### src/rtl/icache_fetch_ctrl.sv
`default_nettype none
// ============================================================================
// Module      : icache_fetch_ctrl
// Description : Direct-mapped instruction cache fetch controller. A hit
//               returns its word one cycle after acceptance. A miss stalls
//               the pipeline while the whole line is refilled from backing
//               memory over a req/ack handshake.
// Option      : ICACHE_PERF_CNT_EN adds saturating hit/miss counters.
// Revision    : 1.0 - initial release
// ============================================================================
module icache_fetch_ctrl #(
  parameter int LINE_WORDS = 4,
  parameter int NUM_LINES  = 16
) (
  input  logic        clk,
  input  logic        rst_n,
  input  logic        fetch_req,
  input  logic [31:0] fetch_addr,
  output logic        fetch_stall,
  output logic        fetch_valid,
  output logic [31:0] fetch_data,
  input  logic        flush,
  output logic        mem_req,
  output logic [31:0] mem_addr,
  input  logic        mem_ack,
  input  logic [31:0] mem_rdata
`ifdef ICACHE_PERF_CNT_EN
  ,
  output logic [31:0] hit_cnt,
  output logic [31:0] miss_cnt
`endif
);

  localparam int OFF_W = $clog2(LINE_WORDS);
  localparam int IDX_W = $clog2(NUM_LINES);
  localparam int TAG_W = 30 - OFF_W - IDX_W;
  localparam logic [OFF_W-1:0] LAST_BEAT = OFF_W'(LINE_WORDS - 1);

  typedef enum logic [1:0] {
    IDLE    = 2'd0,
    REFILL  = 2'd1,
    RESPOND = 2'd2
  } state_t;

  state_t             state;
  logic [31:0]        data_mem [NUM_LINES*LINE_WORDS];
  logic [TAG_W-1:0]   tag_mem  [NUM_LINES];
  logic [NUM_LINES-1:0] valid;
  logic               flush_pending;

  // Miss bookkeeping latched at acceptance
  logic [TAG_W-1:0]   fill_tag;
  logic [IDX_W-1:0]   fill_idx;
  logic [OFF_W-1:0]   fill_off;
  logic [OFF_W-1:0]   beat;

  logic [OFF_W-1:0]   req_off;
  logic [IDX_W-1:0]   req_idx;
  logic [TAG_W-1:0]   req_tag;
  logic               hit;
  logic               accept;
  logic               last_beat;
  logic               unused_addr_lsbs;

  assign req_off   = fetch_addr[OFF_W+1:2];
  assign req_idx   = fetch_addr[OFF_W+IDX_W+1:OFF_W+2];
  assign req_tag   = fetch_addr[31:OFF_W+IDX_W+2];
  assign hit       = valid[req_idx] && (tag_mem[req_idx] == req_tag);
  assign last_beat = (beat == LAST_BEAT);

  // Any pending flush blocks new requests until the valid bits are cleared
  assign fetch_stall = (state != IDLE) | flush | flush_pending;
  assign accept      = fetch_req & ~fetch_stall;

  // Byte-lane bits are meaningless for word fetches
  assign unused_addr_lsbs = &{1'b0, fetch_addr[1:0]};

  // Refill beats land in the data array; tag is written with the last beat
  always_ff @(posedge clk) begin
    if (rst_n && (state == REFILL) && mem_ack) begin
      data_mem[{fill_idx, beat}] <= mem_rdata;
      if (last_beat) begin
        tag_mem[fill_idx] <= fill_tag;
      end
    end
  end

  // Control FSM with registered outputs
  always_ff @(posedge clk) begin
    if (!rst_n) begin
      state         <= IDLE;
      valid         <= '0;
      flush_pending <= 1'b0;
      fetch_valid   <= 1'b0;
      fetch_data    <= 32'd0;
      mem_req       <= 1'b0;
      mem_addr      <= 32'd0;
      fill_tag      <= '0;
      fill_idx      <= '0;
      fill_off      <= '0;
      beat          <= '0;
    end else begin
      fetch_valid <= 1'b0;
      case (state)
        IDLE: begin
          if (flush) begin
            valid <= '0;
          end else if (accept) begin
            if (hit) begin
              fetch_valid <= 1'b1;
              fetch_data  <= data_mem[{req_idx, req_off}];
            end else begin
              fill_tag <= req_tag;
              fill_idx <= req_idx;
              fill_off <= req_off;
              beat     <= '0;
              mem_req  <= 1'b1;
              mem_addr <= {fetch_addr[31:OFF_W+2], {(OFF_W+2){1'b0}}};
              state    <= REFILL;
            end
          end
        end
        REFILL: begin
          if (flush) begin
            flush_pending <= 1'b1;
          end
          if (mem_ack) begin
            beat <= beat + 1'b1;
            if (last_beat) begin
              valid[fill_idx] <= 1'b1;
              mem_req         <= 1'b0;
              fetch_valid     <= 1'b1;
              // The final beat is still in flight to the array, so bypass it
              fetch_data      <= (fill_off == LAST_BEAT) ? mem_rdata
                                                         : data_mem[{fill_idx, fill_off}];
              state           <= RESPOND;
            end else begin
              mem_addr <= mem_addr + 32'd4;
            end
          end
        end
        RESPOND: begin
          if (flush || flush_pending) begin
            valid <= '0;
          end
          flush_pending <= 1'b0;
          state         <= IDLE;
        end
        default: state <= IDLE;
      endcase
    end
  end

`ifdef ICACHE_PERF_CNT_EN
  // Saturating hit/miss counters over accepted requests
  always_ff @(posedge clk) begin
    if (!rst_n) begin
      hit_cnt  <= 32'd0;
      miss_cnt <= 32'd0;
    end else if (accept) begin
      if (hit) begin
        if (hit_cnt != 32'hFFFF_FFFF) hit_cnt <= hit_cnt + 32'd1;
      end else begin
        if (miss_cnt != 32'hFFFF_FFFF) miss_cnt <= miss_cnt + 32'd1;
      end
    end
  end
`endif

endmodule
`default_nettype wire

### config.mk
export PLATFORM = asap7
export DESIGN_NAME = icache_fetch_ctrl
export DESIGN_NICKNAME = d
export VERILOG_FILES = /design/src/rtl/icache_fetch_ctrl.sv
export SDC_FILE = /design/constraint.sdc
export NUM_CORES = 2
export LEC_CHECK = 0
export BUFFER_PORTS_ARGS = -buffer_cell BUFx4_ASAP7_75t_R
export CORE_MARGIN = 3
export CORE_UTILIZATION = 45
export CORNER = TC
export DETAILED_ROUTE_END_ITERATION = 6
export PLACE_DENSITY = 0.71
export SYNTH_ARGS = -nofsm -noshare
export SYNTH_HDL_FRONTEND = slang
export SYNTH_SLANG_ARGS = --single-unit
### constraint.sdc
# times in ps, capacitances in fF
create_clock -name clk -period 430 [get_ports clk]
set_input_delay 64.5 -clock clk [delete_from_list [all_inputs] [get_ports clk]]
set_output_delay 64.5 -clock clk [all_outputs]
set_load 1 [all_outputs]
======== Word level (Yosys, flattened, before mapping) ========
Memories as Yosys holds them, arrays and structs flattened. A register that Yosys moved wholly into a read port is not among the register bits.
Cells that the tools add are included.
Widths: inputs -> output; s select.
operators by class
  add/sub/neg operators ................... 2
  multiply operators ...................... 0
  div/mod/pow operators ................... 0
  magnitude comparators ................... 3
  equality and inequality tests ........... 15
  shifts and indexed selects .............. 0
  muxes and demuxes ....................... 53
  bitwise operators ....................... 7
  reductions and logical operators ........ 18
operator list
  kind                   number
  $mux 32                11
  $pmux 32 s2            2
  $mux 16                4
  $pmux 16 s3            1
  $add 32x3->32 const B  1
  $eq 24x24->1           1
  $ne 2x2->1 const B     10
  $mux 2                 9
  $reduce_and 6->1       3
  $mux 1                 17
  $or 16x16->16          1
  $reduce_and 5->1       3
  $mux 6                 2
  $lt 4x5->1 const B     2
  $pmux 2 s2             2
  $eq 2x2->1 const B     3
  $pmux 1 s2             3
  $reduce_bool 2->1      3
  $bmux 1 s4             1
  $demux 1 s4            1
  $ge 4x1->1 const B     1
  $logic_and 1x1->1      4
  $reduce_and 4->1       1
  $not 1->1              3
  8 further kinds        9
word-level totals
  flip-flop bits (word level) ............. 117
  bits in latches ......................... 0
  memory bits (writable) .................. 2432
  bits in read-only memories .............. 0
  input port bits ......................... 69
  output and inout bits ................... 67
  word-level logic and storage cells ...... 111
  memories ................................ 2
memory list
  memory    words  width  read ports  clocked after Yosys merged registers in  wr ports  line  text
  data_mem  64     32     2           1                                        1         46    logic [31:0] data_mem [NUM_LINES*LINE_WORDS];
  tag_mem   16     24     1           0                                        1         47    logic [TAG_W-1:0] tag_mem [NUM_LINES];

======== Longest topological paths before layout ========
  depth in word-level cells ............... 8
  depth in mapped cells ................... 15
  mapped depth without buffers ............ 10

======== Worst setup path after synthesis ========
No wires, ideal clock.
  path type ............................... in2reg
  start ................................... in fetch_addr[4]
  end ..................................... reg mem_addr[28]
  library setup time ...................... 20.1 ps
  arrival ................................. 458.6 ps
  required time ........................... 409.9 ps
  slack ................................... -48.7 ps
  stages .................................. 14
  buffers on the path ..................... 5
  cell sequence ........................... BUFx6f > BUFx12f > BUFx6f > OA211x2 > OR3x1 > AND4x1 > AO21x1 > OR4x1 > OR5x1 > OR5x1 > BUFx3 > NAND2x2 > BUFx4f > OA211x2
on the way
  longest elaborated chain between the ends .. 5
  elaborated cells on any way between the ends .. 7
  those cells by class .................... 2 x eq/ne; 2 x mux; 2 x reduce/logical; 1 x memory
RTL lines
  item                                         line  text
  start: declaration                           18    input logic [31:0] fetch_addr,
  $mem_v2 16x24 or $bmux 1 s4 (tied branches)  --
  $eq 24x24->1 or $mux 1 (tied branches)       68    assign hit = valid[req_idx] && (tag_mem[req_idx] == req_tag);
  $logic_and 1x1->1 (*)                        68
  $ne 2x2->1 (no source line) (*)              --
  $reduce_and 6->1 (no source line) (*)        --
  end signal: assignment                       118   mem_addr <= {fetch_addr[31:OFF_W+2], {(OFF_W+2){1'b0}}};
  end signal: assignment                       138   mem_addr <= mem_addr + 32'd4;
  end: declaration                             24    output logic [31:0] mem_addr,
Mark *: on every way between the ends. The rest lies on a longest branch, timed or not. The select of a mux whose other input is x is not followed.
A chain may end at the register's enable or synchronous reset.

==> metrics.md <==
| Metric | Value |
|---|---|
| Result of the run | complete, but fails checks |
| Violations in the final reports | negative setup slack |
| Number of distinct library cell variants in the gate-level netlist after synthesis | 44 |
| Area fraction in compound gates after synthesis | approximately a third |
| Synthesis-to-finish area growth | 9.95% |
| Deepest clock path buffer count | 4 |
| Max rail drop VDD | 4.45 mV |
| Endpoints failing setup | slightly below 100 |
| Ports | 136 |
| Count of port buffers added during placement | roughly 130 |
| Clock slew seen by the registers of the worst setup and hold paths | ~17 ps |
| Average via count per standard cell | roughly 9 |
| Simple-gate portion of the synthesized area | 24.1% |
| Maximum number of pins on one net before global-route repair | 75 |
| Post-route design area | between 0.002 and 0.0025 mm^2 |
| Total power after layout | around 17 mW |
| Dominant cell type by area after synthesis | DFFHQNx1_ASAP7_75t_R |
| Synth cell count leaders | AO21x1_ASAP7_75t_R (4253), DFFHQNx1_ASAP7_75t_R (2553), NOR2x1_ASAP7_75t_R (1975) |
| Post-route clock skew | 15.3 ps |
| Die height | around 74 um |
| Number of detailed-routing iterations run before antenna repair | 5 |
| Crit path arrival time | roughly 640 ps |
| Length of routed M4 wiring | between 10000 and 15000 um |
| Startpoint types | flop |
| Worst hold slack across all endpoints | between 20 and 30 ps |
| Number of remaining DRC errors | 0 |
| Crit. End Element | flop |
| Maximum fanout count along the critical path | 40 |
| Leakage dissipation | about 2600 nW |
| Min Tclk post-route | ~530 ps |
| Die area | around 0.0055 mm^2 |
| Number of violations of the max-capacitance limit | 0 |
| Starting density of the core | around 45% |
| Synth warnings | 1 |
| Library cell used as clock root buffer | BUFx16f_ASAP7_75t_R |
| Detail Placement HPWL | 49000 um |
| DR top layer | M7 |
| Starting DRC count in detailed routing | between 4000 and 5000 |
| Vias in the first global route | between 100k and 150k |
| Final net count | ~18000 |
| M2 Wirelength | about 22000 um |
| Total Routed Length | about 70000 um |
| FFs w/ async S/R, synth | 0% |
| RD Place Congestion | between 0.6 and 0.7 |
| Via Count | 175000 |
| Worst Hold Launch | mem_rdata[2] |
| Worst Hold Class | input pin to flop |
| Final total negative setup slack | -3365 ps |
| Final hold violation count | 0 |
| Total instance count after detailed placement | between 15000 and 20000 |
| Crit share post-route | 123% |
| Post-route ant nets | 0 |
| Synthesized-area fraction occupied by adder cells | 0% |
| Data required time at the worst endpoint | 545 ps |
| Total number of H-tree levels | 4 |
| Clock tree sinks | 2553 |
| Share of layout cells above drive strength 1 | ~33% |
| Total power per unit cell area | 7500 mW/mm^2 |
| M3 Routed Length | 33800 um |
| XOR/XNOR share of the synthesized area | less than 1% |
| Final worst-path setup slack | -98.0 ps |
| Ranking of synthesized cells by area | DFFHQNx1_ASAP7_75t_R (35%), AO21x1_ASAP7_75t_R (18%), NOR2x1_ASAP7_75t_R (8.2%) |
| Later-pin clock latency in the skew report | around 130 ps |
| Placed cell areas | approximately 0.0022 mm^2 |
| Fraction of the yosys area taken by sequential cells | 35.3% |
| Global-route wire length before repair | 98000 um |
| Row Count | between 200 and 300 |
| Dominant cell by count in the synthesized netlist | AO21x1_ASAP7_75t_R |
| Post-synthesis register bit count | between 2000 and 3000 |
| Ys flop type | DFFHQNx1_ASAP7_75t_R |
| WS Path Type | flop to flop |
| Area of the mapped netlist | roughly 0.0021 mm^2 |
| Final cell count without fillers | around 19000 |
| Area fraction of the dominant cell type after synthesis | a little over a third |
| TritonCTS buffer count | about 150 |
| Clock tree from TritonCTS | built |
| Gate Count Post-Synth | approximately 18000 |
| Total routing usage reported by global routing | 14.7% |
| Aggregate global routing overflow | 0 |
| Mapped Avg Cell Area | roughly 0.12 um^2 |
| Diode insertion count for antenna repair | 0 |
| Slew Viols, Final | 0 |
| Unrepaired setup endpoints after global routing | true |
| Die Width | between 70 and 80 um |
| Worst Max-Slew Pin Slew | approximately 260 ps |
| Wire length per cell | 3.75 um |
| Peak clock frequency supported by timing | 1890 MHz |
| Combinational family with the most area after synthesis | compound AO/OA/AOI/OAI gates |
| Core Box Area | roughly 0.0047 mm^2 |
| Rel. slew slack | between 10% and 20% |
==> worst paths after layout <==
path / end / cells past startpoint / slack, ps
worst max-delay path: fetch_data[9] / 13 / -98
worst min-delay path: data_mem[41][2] / 3 / 28
worst max register to register: fetch_data[9] / 13 / -98
worst min register to register: tag_mem[0][5] / 1 / 55
==> final cells by class <==
type	instances	area, um^2
tie	2	0.0875
multi-input combinational	12700	1190
sequential	2553	745
tap	758	22.1
fill	23100	2330
timing repair inverter	1	0.117
clock inverter	49	5.41
inverter	889	39.5
clock buffer	214	74.8
timing repair buffer	2008	240
==> state kept, by name, indices dropped and copies added (netlist names), named ones only <==
name / cells
fill_tag: 24
mem_req: 1
fill_idx: 4
data_mem: 2048
tag_mem: 384
fetch_valid: 1
fill_off: 2
mem_addr: 30
state: 2
beat: 2
flush_pending: 1
fetch_data: 32
valid: 16
==> power breakdown <==
part / leakage, nW / switching [mW] / total, mW / internal [mW]
Sequential: 546 / 0.180 / 7.54 / 7.35
Clock: 126 / 2.73 / 6.67 / 3.94
Combinational: 1890 / 1.61 / 3.20 / 1.59
Total: 2560 / 4.52 / 17.4 / 12.9
==> metrics by stage <==
stage / utilization [%] / setup WS [ps]
4_1_cts: 49.7 / -69.2
3_3_place_gp: 47.3 / -116
2_1_floorplan: - / -36.3
3_5_place_dp: 47.3 / -116
5_1_grt: 49.9 / -84.9
6_report: 49.9 / -98.0
==> critical path: stages, from the launching register on <==
cell	delay, ps
DFFHQNx3_ASAP7_75t_R	78
BUFx12f_ASAP7_75t_R	27
BUFx6f_ASAP7_75t_R	30
BUFx12f_ASAP7_75t_R	18
BUFx12f_ASAP7_75t_R	19
OA211x2_ASAP7_75t_R	48
AO21x1_ASAP7_75t_R	23
AO221x1_ASAP7_75t_R	30
OA211x2_ASAP7_75t_R	36
AO21x1_ASAP7_75t_R	23
AO222x2_ASAP7_75t_R	39
OR3x1_ASAP7_75t_R	37
AO211x2_ASAP7_75t_R	26
OA211x2_ASAP7_75t_R	34
==> cell usage in the layout (no fill, tap or decap), drive strengths merged, types with 200 or more instances in the layout <==
master and count:
AO21 4253, OA211 1236, OR3 344, NAND2 1519, INV 936, OA21 753
AND2 1528, AOI21 200, NOR2 1975, AND3 224, BUF 2222, DFFHQN 2553
==> cells by family after synthesis <==
family          after synthesis
simple gates               5792
buf+inv                    2721
compound gates             6880
other cells                   1
flops                      2553
xor+xnor                     19
==> timing repair <==
action | CTS | global route
gates resized for setup | 243 | 76
gates cloned | 35 | 10
setup buffers | 61 | 32
hold buffers | 141 | 0
pin swaps | 102 | 52
hold endpoints to repair | 1041 | 0
setup endpoints to repair | 99 | 101
==> metal layers <==
metal | up-vias | global-route usage [%]
M4 | 1477 | 5.59
M5 | 47 | 3.96
M1 | 61400 | -
M7 | - | 0
M6 | 4 | 0
M3 | 16500 | 29.6
M2 | 95900 | 32.3
Power figures use the tool's default switching activity.
